--- src/rtl/frac_lutk_cfgload.sv ---
// frac_lutk_cfgload: fracturable K-input LUT with an on-block configuration
// store loaded through a word-wide valid/ready port.
//
// Ports:
//   clk         sole clock, rising edge
//   reset       asynchronous active-high reset, clears all state
//   in          LUT inputs, in[0] is the address LSB
//   cfg_start   pulse that begins a load (taken only when idle)
//   cfg_abort   discards an in-progress load
//   cfg_valid   cfg_data holds a valid beat
//   cfg_data    configuration word, beat b bit w -> vector bit b*CFG_W+w
//   cfg_ready   block accepts a beat (registered, high only while loading)
//   cfg_done    one-cycle pulse in the cycle after a commit
//   configured  high once any load has committed
//   lutk2_out   four (K-2)-input LUT outputs
//   lutk1_out   two (K-1)-input LUT outputs
//   lutk_out    full K-input LUT output
//
// Config vector: [2^K-1:0] truth table, [2^K] mode0, [2^K+1] mode1,
// [2^K+2] reg_en.

module frac_lutk_cfgload #(
  parameter int unsigned K     = 6,
  parameter int unsigned CFG_W = 8
) (
  input  logic             clk,
  input  logic             reset,
  input  logic [K-1:0]     in,
  input  logic             cfg_start,
  input  logic             cfg_abort,
  input  logic             cfg_valid,
  input  logic [CFG_W-1:0] cfg_data,
  output logic             cfg_ready,
  output logic             cfg_done,
  output logic             configured,
  output logic [3:0]       lutk2_out,
  output logic [1:0]       lutk1_out,
  output logic             lutk_out
);

  localparam int unsigned TW    = 2 ** K;
  localparam int unsigned N     = TW + 3;
  localparam int unsigned BEATS = (N + CFG_W - 1) / CFG_W;
  localparam int unsigned CNT_W = (BEATS > 1) ? $clog2(BEATS) : 1;

  typedef enum logic [1:0] {
    IDLE = 2'd0,
    LOAD = 2'd1,
    DONE = 2'd2
  } state_t;

  state_t           state;
  logic [CNT_W-1:0] cnt;
  logic [N-1:0]     stage;
  logic [N-1:0]     stage_wr;
  logic [N-1:0]     active;
  logic [6:0]       out_q;

  logic [TW-1:0]    tt;
  logic             mode0;
  logic             mode1;
  logic             reg_en;
  logic [K-1:0]     addr;
  logic             k_c;
  logic [1:0]       k1_c;
  logic [3:0]       k2_c;

  // Staging image with the current beat merged into slot cnt; it is both the
  // next staging value and, on the final beat, the value committed to active.
  for (genvar gi = 0; gi < N; gi++) begin : g_stage
    localparam int unsigned B = gi / CFG_W;
    localparam int unsigned W = gi % CFG_W;
    assign stage_wr[gi] = (cnt == CNT_W'(B)) ? cfg_data[W] : stage[gi];
  end

  assign tt     = active[TW-1:0];
  assign mode0  = active[TW];
  assign mode1  = active[TW+1];
  assign reg_en = active[TW+2];

  // Mode bits force the top two address bits high to select upper sub-tables.
  assign addr = {in[K-1] | mode1, in[K-2] | mode0, in[K-3:0]};
  assign k_c  = tt[addr];

  for (genvar gj = 0; gj < 2; gj++) begin : g_k1
    assign k1_c[gj] = tt[{1'(gj), addr[K-2:0]}];
  end

  for (genvar gj = 0; gj < 4; gj++) begin : g_k2
    assign k2_c[gj] = tt[{2'(gj), addr[K-3:0]}];
  end

  // Output register captures every edge; reg_en only selects which path drives.
  always_ff @(posedge clk or posedge reset) begin
    if (reset) begin
      out_q <= '0;
    end else begin
      out_q <= {k2_c, k1_c, k_c};
    end
  end

  assign lutk_out  = reg_en ? out_q[0]   : k_c;
  assign lutk1_out = reg_en ? out_q[2:1] : k1_c;
  assign lutk2_out = reg_en ? out_q[6:3] : k2_c;

  // Load FSM: staged beats, atomic commit on the final accepted beat.
  always_ff @(posedge clk or posedge reset) begin
    if (reset) begin
      state      <= IDLE;
      cnt        <= '0;
      stage      <= '0;
      active     <= '0;
      configured <= 1'b0;
      cfg_done   <= 1'b0;
      cfg_ready  <= 1'b0;
    end else begin
      case (state)
        IDLE: begin
          cfg_done <= 1'b0;
          if (cfg_start) begin
            state     <= LOAD;
            cnt       <= '0;
            cfg_ready <= 1'b1;
          end
        end
        LOAD: begin
          if (cfg_abort) begin
            state     <= IDLE;
            cfg_ready <= 1'b0;
          end else if (cfg_valid) begin
            stage <= stage_wr;
            if (cnt == CNT_W'(BEATS - 1)) begin
              active     <= stage_wr;
              configured <= 1'b1;
              cfg_done   <= 1'b1;
              cfg_ready  <= 1'b0;
              state      <= DONE;
            end else begin
              cnt <= cnt + 1'b1;
            end
          end
        end
        DONE: begin
          cfg_done <= 1'b0;
          state    <= IDLE;
        end
        default: begin
          state     <= IDLE;
          cfg_done  <= 1'b0;
          cfg_ready <= 1'b0;
        end
      endcase
    end
  end

endmodule
--- config.mk ---
export PLATFORM = ihp-sg13g2
export DESIGN_NAME = frac_lutk_cfgload
export DESIGN_NICKNAME = d
export VERILOG_FILES = /design/src/rtl/frac_lutk_cfgload.sv
export SDC_FILE = /design/constraint.sdc
export NUM_CORES = 1
export LEC_CHECK = 0
export BUFFER_PORTS_ARGS = -buffer_cell sg13g2_buf_2
export CORE_MARGIN = 20
export CORE_UTILIZATION = 45
export DETAILED_ROUTE_END_ITERATION = 10
export HOLD_SLACK_MARGIN = 0.06
export PLACE_DENSITY = 0.63
export SYNTH_ARGS = -nofsm -noshare
export SYNTH_HDL_FRONTEND = slang
export SYNTH_SLANG_ARGS = --single-unit
--- constraint.sdc ---
create_clock -name clk -period 3.85 [get_ports clk]
set_clock_uncertainty 0.1 [all_clocks]
set_input_delay 0.1925 -clock clk [delete_from_list [all_inputs] [get_ports clk]]
set_output_delay 0.1925 -clock clk [all_outputs]
set_load 0.05 [all_outputs]
Word-level counts from Yosys, hierarchy flattened
Cells that the tools add are included.
{"block": "totals", "ff_bits": 150, "inputBits": 19, "wordCells": 149}
{"block": "op_classes", "n_addsub": 1, "n_lt_le_gt_ge": 7, "eq_ne": 17, "n_mux": 103, "bitwise": 4, "reduce_logical": 9}
{"operator": "two-way mux 1 bit", "count": 83}
{"operator": "< comparator 6 x 7 -> 1 bit (second input constant)", "count": 4}
{"operator": "two-way mux 4 bit", "count": 5}
{"operator": "binary-select mux 1 bit (select 4 bit)", "count": 4}
{"operator": "equality test 4 x 3 -> 1 bit (second input constant)", "count": 4}
{"operator": "< comparator 5 x 7 -> 1 bit (second input constant)", "count": 2}
{"operator": "binary-select mux 1 bit (select 5 bit)", "count": 2}
{"operator": "two-way mux 2 bit", "count": 5}
{"operator": "!= test 2 bit (second input constant)", "count": 5}
{"operator": "AND reduction 3 bit", "count": 3}
{"operator": "equality test 4 x 2 -> 1 bit (second input constant)", "count": 2}
{"operator": "case mux 4 bit (2 select lines)", "count": 1}
{"operator": "AND reduction 4 bit", "count": 2}
{"operator": "< comparator 4 x 7 -> 1 bit (second input constant)", "count": 1}
{"operator": "binary-select mux 1 bit (select 6 bit)", "count": 1}
{"operator": "!= test 3 bit (second input constant)", "count": 2}
{"operator": "AND reduction 5 bit", "count": 1}
{"operator": "adder 4 x 1 -> 4 bit (second input constant)", "count": 1}
{"operator": "equality test 4 x 1 -> 1 bit (second input constant)", "count": 1}
{"operator": "equality test 4 bit (second input constant)", "count": 1}
{"operator": "zero test 4 bit", "count": 1}
{"operator": "case mux 2 bit (2 select lines)", "count": 1}
{"operator": "case mux 1 bit (3 select lines)", "count": 1}
{"operator": "equality test 2 x 1 -> 1 bit (second input constant)", "count": 1}
{"operator": "5 further kinds", "count": 7}

Logic depth before layout (Yosys ltp)
Gate-level depths: netlist (run 1).
{"block": "depth", "depth_word": 5, "ltp_mapped": 9, "mapped_depth_nobuf": 6}

Least setup slack after synthesis (run 1)
OpenSTA, ideal clock, no wires.
{"block": "synth_timing", "path_type": "input port to output port", "start": "in in[3]", "end": "out lutk_out", "arrival_ps": 1215, "t_required_ps": 3557, "setup_slack_ps": 2342, "cell_stages": 8, "path_cell_list": "buf_16 -> buf_8 -> mux2_1 -> mux4_1 -> nand2_1 -> a21oi_1 -> a22oi_1 -> a22oi_1"}
{"block": "synth_between", "elab_chain_cells": 3}
{"item": "start: declaration", "line": "28", "rtl": "input logic [K-1:0] in,"}
{"item": "binary-select mux 1 bit (select 6 bit)", "line": "83", "rtl": "assign k_c = tt[addr];"}
{"item": "two-way mux 1 bit (implied by the code)", "line": "83"}
{"item": "two-way mux 1 bit", "line": "102", "rtl": "assign lutk_out = reg_en ? out_q[0] : k_c;"}
{"item": "end: declaration", "line": "38", "rtl": "output logic lutk_out"}
Every way passes these cells. The select of a mux whose other input is x is not followed.

Worst setup path in the final report (run 1)
Ends and elaborated chain as after synthesis.

==> impl_metrics.toml, run 1 <==
[grt]
grt_usage = 0.0704
antenna_found_initial = 0
grt_pass1_wl_mm = 36.1
grt_pass1_vias = 5435
grt_overflow = 0
grt_max_degree = 17

[timing]
setup_viol = 0
final_max_slew_viol_count = 0
finalWorstSetupSlack_ns = 1.76
post-route-period-util = 0.543
period_needed_ns = 2.09
rsz0062_at_grt = "no"
worstMarginPinSlew_ns = 0.770
max_freq_mhz = 479
relSlewSlack = 0.693
hold_viol_final = 0
drv_fanout = 1
finalSetupTns_ns = 0

[detailed_routing]
drc = 0
vias = 4897
first_pass_iters = 4
routedWlPerCell_um = 30.2
ant_nets = 0
drt_iter0_drc = 142
via_per_inst = 6.52
routed_wl_mm = 22.7

[yosys]
synthesis.nets = 649
synthCells = 630
synthesis.area_sq_mm = 0.0131
yosys_register_bits = 147
synth_flop_cell = "dfrbpq_1"
synth_warnings = 1
avgSynthCellArea_sq_um = 20.8
synth_seq_area_share = 0.549
synth_cell_types = 32

[cts]
clkLatencyLatePin_ns = 0.38
ctsResizeCount = 0
cts_setup_buffers = 0
clkSinkCount = 147
cts_buffer_depth = 3
path_clk_slew_ns = 0.03
cts_hold_buf = 14
cts_tree = "built"
cts_made_buffers = 49
h-tree-depth = 5
cts_root_buf = "buf_8"

[finish]
nets = 759
antennaDiodeCount = 0
drive_above_1_share = 0.123
seq_area_sq_mm = 0.00720
num-fill-cells = 1470
area_delta_synth_final_pct = 14.9
final_common_cell = "dfrbpq_1"
post-route-util = 0.531
multi_input_area_sq_mm = 0.00520
layout_common_cells = "147 x dfrbpq_1, 115 x mux2_1, 77 x buf_1"

[placement]
dp_hpwl_mm = 16.9
gp_congestion = 0.478
numPortBuffers = 28
post-place-ws_ns = 1.74

[critical_path]
endpoint_kind = "output port"
reg2reg_slack_ns = 1.90
worstPathArrival_ns = 1.80
critPathMaxFanout = 8
critPathTopFamily = "buffers and inverters"
worst-setup-path-type = "in2out"
critical_path.startpoint_type = "input pin"
crit_chain = "buf_2 > buf_1 > buf_1 > buf_1 > mux4_1 > nand2_1 > a21oi_1 > and3_1 > nor4_1 > a22oi_1 > buf_2"
critPathRequiredTime_ns = 3.56
slowest_delay_ns = 0.25
critPathBufInv = 5
crit_path_frequent_cell = "buf_1"
crit_path_top_delay_cell = "buf_1"

[die]
dieArea_sq_mm = 0.0444
die_x_um = 211
rows = 44
core_area_sq_mm = 0.0283
pin_count = 29
taps = 0
initial_core_util = 0.463
die_height_um = 211

[job]
drv_cap = 0

[pwr]
power_w = 0.00477
p_leak_nw = 946
vdd_ir_drop_max_mv = 3.32
power-per-cell-area_mw_per_mm2 = 316

[min_path]
hp-class = "in2async"

[run_status]
violations = "max-fanout violations"
status = "finished, violations left"
layout make-up:
type | count | share of cell area
clock buffer | 49 | 0.0999
clock inverter | 13 | 0.00470
inverter | 8 | 0.00313
multi-input combinational | 415 | 0.345
sequential | 147 | 0.478
timing repair buffer | 119 | 0.0691
cell usage after synthesis, types with 2 or more instances:
master,count,area share
a21oi_1,54,0.037
a22oi_1,2,0.0017
and2_1,5,0.0035
buf_1,21,0.012
buf_16,3,0.010
buf_2,32,0.022
buf_8,3,0.0054
dfrbpq_1,147,0.55
inv_1,6,0.0025
inv_2,2,0.0011
mux2_1,115,0.16
mux2_2,6,0.0091
mux4_1,13,0.038
nand2_1,60,0.033
nand2_2,2,0.0017
nand2b_1,7,0.0048
nand3_1,5,0.0035
nand3b_1,2,0.0019
nand4_1,6,0.0050
nor2_1,7,0.0039
nor2_2,2,0.0017
nor2b_1,57,0.039
nor3_1,3,0.0021
nor3_2,2,0.0025
nor4_1,3,0.0025
o21ai_1,55,0.038
or2_1,5,0.0035
state kept, by name, indices dropped and copies added (netlist names):
| signal | flops |
|---|---|
| active | 67 |
| cfg_done | 1 |
| cfg_ready | 1 |
| cnt | 4 |
| configured | 1 |
| out_q | 7 |
| stage | 64 |
| state | 2 |
cell families after synthesis:
family	Yosys count	share of synthesized area
AOI/OAI and AO/OA	112	0.0781
muxes	134	0.206
buffers and inverters	68	0.0543
DFF	147	0.549
and+or+nand+nor	168	0.111
xor gates and xnor gates	1	0.00111
report_power, final:
group          internal [W]  switching (W)
Clock               0.00124       0.000533
Combinational      0.000287       0.000256
Sequential          0.00237      0.0000743
through the flow:
step,hold slack (ns),cells,cell area (sq um)
floorplan,0.162,630,13100
global placement,0.176,675,13300
detailed placement,0.178,675,13300
CTS,0.0667,751,15100
global route,0.0982,751,15100
finish,0.0925,751,15100
final timing paths:
path | to | from | depth (start not counted)
worst max-delay path | lutk_out | in[3] | 11
worst min-delay path | stage[35] | reset | 2
worst max register to register | active[12] | state[1] | 8
worst min register to register | active[44] | active[44] | 2
max in group asynchronous | active[12] | reset | 6
min in group clk | out_q[0] | in[5] | 5
metal layers:
layer / global-route usage / wire (um) / vias up
Metal5: 0 / 0 / -
Metal4: 0 / 232 / 0
Metal3: 0.121 / 11100 / 48
Metal2: 0.165 / 11400 / 2297
Metal1: - / - / 2552
Power figures use the tool's default switching activity.
==> inputs of run 2 (changes only) <==
--- a/config.mk
+++ b/config.mk
@@ -10,7 +10,7 @@
 export CORE_UTILIZATION = 45
 export DETAILED_ROUTE_END_ITERATION = 10
 export HOLD_SLACK_MARGIN = 0.06
-export PLACE_DENSITY = 0.63
+export PLACE_DENSITY = 0.66
 export SYNTH_ARGS = -nofsm -noshare
 export SYNTH_HDL_FRONTEND = slang
 export SYNTH_SLANG_ARGS = --single-unit
==> constraint.sdc (replaced) <==
create_clock -name clk -period 1.9 [get_ports clk]
set_clock_uncertainty 0.1 [all_clocks]
set_input_delay 0.095 -clock clk [delete_from_list [all_inputs] [get_ports clk]]
set_output_delay 0.095 -clock clk [all_outputs]
set_load 0.05 [all_outputs]
==> impl_metrics.toml, run 2 (synthesis gave the netlist of run 1 again) <==
[pwr]
vdd_ir_drop_max_mv = 6.09
power_w = 0.00966
p_leak_nw = 932
power-per-cell-area_mw_per_mm2 = 633

[detailed_routing]
drt_iter0_drc = 175
vias = 4980
ant_nets = 0
first_pass_iters = 4
drc = 0
routedWlPerCell_um = 29.6
routed_wl_mm = 22.7
via_per_inst = 6.49

[critical_path]
critPathMaxFanout = 7
crit_chain = "dlygate4sd3_1 > buf_2 > buf_4 > mux4_1 > nand3_1 > nand4_1 > mux2_2 > mux2_1 > buf_2"
worst-setup-path-type = "in2out"
critPathRequiredTime_ns = 1.70
critPathBufInv = 4
slowest_delay_ns = 0.35
endpoint_kind = "output port"
crit_path_top_delay_cell = "dlygate4sd3_1"
crit_path_frequent_cell = "buf_2"
critical_path.startpoint_type = "input pin"
worstPathArrival_ns = 1.60
critPathTopFamily = "buffers and inverters"

[cts]
h-tree-depth = 5
cts_root_buf = "buf_8"
cts_buffer_depth = 3
clkLatencyLatePin_ns = 0.37
clkSinkCount = 147
cts_tree = "built"
path_clk_slew_ns = 0.02
cts_made_buffers = 49

[finish]
largest_register_ff_count = 67
seq_area_sq_mm = 0.00720
area_delta_synth_final_pct = 16.5
nets = 775
num-fill-cells = 1479
final_common_cell = "dfrbpq_1"
multi_input_area_sq_mm = 0.00520
layout_common_cells = "147 x dfrbpq_1, 115 x mux2_1, 78 x buf_1"
reg.largest.list = "active x67, stage x64, out_q x7"
top_register = "active"
post-route-util = 0.539
drive_above_1_share = 0.133
antennaDiodeCount = 0

[grt]
grt_pass1_vias = 5412
antenna_found_initial = 0
grt_max_degree = 17
grt_overflow = 0
grt_usage = 0.0693
grt_pass1_wl_mm = 35.7

[timing]
whs_ns = 0.110
relSlewSlack = 0.870
hold_viol_final = 0
period_needed_ns = 1.80
finalSetupTns_ns = 0
drv_fanout = 1
rsz0062_at_grt = "no"
max_freq_mhz = 556
worstMarginPinSlew_ns = 0.326
final_max_slew_viol_count = 0
post-route-period-util = 0.946
setup_viol = 0

[run_status]
violations = "max-fanout violations"
status = "finished, violations left"

[die]
die_x_um = 211
taps = 0
dieArea_sq_mm = 0.0444
rows = 44
initial_core_util = 0.463
die_height_um = 211
core_area_sq_mm = 0.0283
pin_count = 29

[placement]
numPortBuffers = 28
dp_hpwl_mm = 16.6
gp_congestion = 0.483

[min_path]
hp-class = "in2reg"

[job]
drv_cap = 0
## run 2: report_power, final
group	internal (W)	switching (W)	total, W
Combinational	0.000593	0.000505	0.00110
Clock	0.00251	0.00108	0.00359
Sequential	0.00481	0.000159	0.00497
Total	0.00792	0.00174	0.00966
## run 2: area by class of cell
class | instances | area share
clock inverters | 13 | 0.00464
inverters | 8 | 0.00321
multi-input cells | 415 | 0.340
flip-flops and latches | 147 | 0.472
clock buffers | 49 | 0.0985
repair buffers | 135 | 0.0815
## run 2: worst register-to-register path: cells and delay by family, from the launching register on
| kind | cells | stage delay (ns) |
|---|---|---|
| and+or+nand+nor | 4 | 0.64 |
| DFF | 1 | 0.22 |
| AOI/OAI and AO/OA | 1 | 0.07 |
| buffers and inverters | 3 | 0.44 |
## run 2: repair_timing
| item | 4_1_cts | 5_1_grt |
|---|---|---|
| setup endpoints to repair | 0 | 3 |
| resized for setup | 0 | 1 |
| hold buffers | 20 | 0 |
| setup buffers | 0 | 2 |
| hold endpoints to repair | 94 | 0 |
## run 2: path summary, 6_finish.rpt
check,start,to,slack (ns),cells after the start
worst min register to register,configured,configured,0.18,1
worst max-delay path,in[2],lutk1_out[0],0.10,9
worst max register to register,cnt[0],active[62],0.32,8
min in group asynchronous,reset,stage[36],0.39,4
worst min-delay path,in[1],out_q[0],0.11,5
max in group asynchronous,reset,active[62],0.81,6
## run 2: through the flow
| stage | std cells | cell area (sq um) | worst slack (ns) |
|---|---|---|---|
| 6_report | 767 | 15300 | 0.102 |
| 4_1_cts | 765 | 15200 | 0.0102 |
| 5_1_grt | 767 | 15300 | 0.00438 |
| 2_1_floorplan | 630 | 13100 | 0.218 |
| 3_5_place_dp | 683 | 13300 | 0.261 |
| 3_3_place_gp | 681 | 13300 | 0.340 |
## run 2: per-layer routing
| metal | vias to the layer above | GRT usage | routed length, um |
|---|---|---|---|
| Metal1 | 2581 | - | - |
| Metal2 | 2353 | 0.166 | 11900 |
| Metal3 | 44 | 0.117 | 10600 |
| Metal4 | 2 | 0 | 142 |
| Metal5 | - | 0 | 2 |
==> inputs of run 3 (changes only) <==
--- a/config.mk
+++ b/config.mk
@@ -6,11 +6,12 @@
 export NUM_CORES = 1
 export LEC_CHECK = 0
 export BUFFER_PORTS_ARGS = -buffer_cell sg13g2_buf_2
-export CORE_MARGIN = 20
-export CORE_UTILIZATION = 45
+export CORE_MARGIN = 18
+export CORE_UTILIZATION = 29
 export DETAILED_ROUTE_END_ITERATION = 10
 export HOLD_SLACK_MARGIN = 0.06
-export PLACE_DENSITY = 0.66
+export MAX_ROUTING_LAYER = Metal4
+export PLACE_DENSITY = 0.46
 export SYNTH_ARGS = -nofsm -noshare
 export SYNTH_HDL_FRONTEND = slang
 export SYNTH_SLANG_ARGS = --single-unit
==> impl_metrics.toml, run 3 (synthesis gave the netlist of run 1 again) <==
[detailed_routing]
ant_nets = 0
via_per_inst = 6.37
vias = 4893
drt_iter0_drc = 180
metal4_length_um = 126
routed_wl_mm = 24.3
drc = 0
routedWlPerCell_um = 31.7
metal2_length_mm = 12.3
wl_metal3_mm = 11.9
first_pass_iters = 4

[critical_path]
reg2reg_slack_ns = 0.32
critPathRequiredTime_ns = 1.70
endpoint_kind = "output port"
worstReg2RegEnd = "active[43]"
critPathBufInv = 4
critPathCapture = "lutk1_out[0]"
crit_path_top_delay_cell = "dlygate4sd3_1"
crit_chain = "dlygate4sd3_1 > buf_2 > inv_2 > or3_2 > nand4_1 > nand4_1 > mux2_2 > mux2_1 > buf_2"
worstSetupStartpoint = "in[0]"
cp.depth = 9
worstPathArrival_ns = 1.57
r2r-start = "cnt[0]"
critPathMaxFanout = 7
worst-setup-path-type = "in2out"
critPathTopFamily = "buffers and inverters"
slowest_delay_ns = 0.35
reg2reg_depth = 7
critical_path.startpoint_type = "input pin"

[grt]
grt_usage = 0.0742
grt_pass1_wl_mm = 37.8
grtUsagemetal4 = 0.000635
grt_busiest_layer = "Metal2"
grt_overflow = 0
grt_max_degree = 17
antenna_found_initial = 0
grtUsagemetal3 = 0.0931
use_metal2 = 0.124
grt_pass1_vias = 5569

[die]
pin_count = 29
core_area_sq_mm = 0.0449
taps = 0
rows = 56
initial_core_util = 0.292
dieArea_sq_mm = 0.0618
die_height_um = 249
die_x_um = 249

[timing]
hold_viol_final = 0
worstMarginPinSlew_ns = 0.351
rsz0062_at_grt = "no"
setup_viol = 0
whs_ns = 0.112
post-route-period-util = 0.927
relSlewSlack = 0.860
finalWorstSetupSlack_ns = 0.138
period_needed_ns = 1.76
final_max_slew_viol_count = 0
max_freq_mhz = 568
drv_fanout = 1
finalSetupTns_ns = 0

[min_path]
hp-class = "in2reg"
hold_depth = 4

[pwr]
vdd_ir_drop_max_mv = 7.42
p_clk_frac = 0.375
power-per-cell-area_mw_per_mm2 = 635
pwr-share-seq = 0.512
power_switching_w = 0.00177
p_leak_nw = 1950
combinationalPowerShare = 0.113
p_sw_frac = 0.183
internal_power_w = 0.00792

[cts]
cts_made_buffers = 49
clkSinkCount = 147
cts_root_buf = "buf_8"
clkLatencyLatePin_ns = 0.37
h-tree-depth = 5
cts_tree = "built"
cts_buffer_depth = 3
path_clk_slew_ns = 0.02

[finish]
final_common_cell = "dfrbpq_1"
area_delta_synth_final_pct = 16.4
design_area_sq_mm = 0.0153
antennaDiodeCount = 0
largest_register_ff_count = 67
reg.largest.list = "active x67, stage x64, out_q x7"
num-fill-cells = 2844
nets = 776
post-route-util = 0.340
layout_common_cells = "147 x dfrbpq_1, 115 x mux2_1, 80 x buf_1"
drive_above_1_share = 0.130
top_register = "active"

[placement]
dp_hpwl_mm = 18.3
numPortBuffers = 28
gp_congestion = 0.560
placed_area_sq_mm = 0.0133
post-place-ws_ns = 0.294

[job]
drv_cap = 0

[run_status]
violations = "max-fanout violations"
status = "finished, violations left"
[run 3: cell types whose count changed in the layout (fill, tap and decap cells not counted)]
cell and delta:
buf_2 +1, dlygate4sd3_1 +1, buf_4 -3, buf_1 +2
[run 3: layout make-up]
cell class                 count  area (sq um)  area share
clock inverter                13          70.8     0.00464
inverter                       8          49.0     0.00321
clock buffer                  49          1500      0.0986
multi-input combinational    415          5200       0.340
sequential                   147          7200       0.472
timing repair buffer         136          1240      0.0813
[run 3: what timing repair did]
| item | 4_1_cts | 5_1_grt |
|---|---|---|
| endpoints found under the setup margin | 0 | 0 |
| hold endpoints to repair | 76 | 0 |
| setup buffers | 0 | 0 |
| hold buffers | 21 | 0 |
| gates resized for setup | 0 | 0 |
[run 3: power groups by stage]
stage                     Sequential [W]  Combinational (W)  Clock [W]
after floorplan                  0.00495           0.000857          0
after global placement           0.00498            0.00107          0
after detailed placement         0.00500            0.00107          0
after CTS                        0.00496            0.00111    0.00367
after global routing             0.00499            0.00121    0.00382
final                            0.00496            0.00110    0.00363
[run 3: worst min-delay path by stage]
stage	from	to	slack [ns]
after floorplan	cfg_valid	cfg_done	0.11
after global placement	active[56]	active[56]	0.18
after detailed placement	active[40]	active[40]	0.18
after CTS	in[1]	out_q[5]	0.1
after global routing	in[1]	out_q[5]	0.12
final	in[1]	out_q[5]	0.11
[run 3: worst min-delay path: cells and delay by family]
| kind | cells | cell delay, ns |
|---|---|---|
| buf+inv | 2 | 0.25 |
| simple gates | 2 | 0.17 |
[run 3: stage by stage]
step	instances	total power [W]
6_report	768	0.00969
3_5_place_dp	685	0.00607
3_3_place_gp	685	0.00605
4_1_cts	768	0.00973
5_1_grt	768	0.0100
2_1_floorplan	630	0.00580
[run 3: layer usage]
metal,vias to the layer above,part of all wire
Metal4,0,0.0052
Metal5,-,0
Metal2,2291,0.51
Metal1,2577,-
Metal3,25,0.49
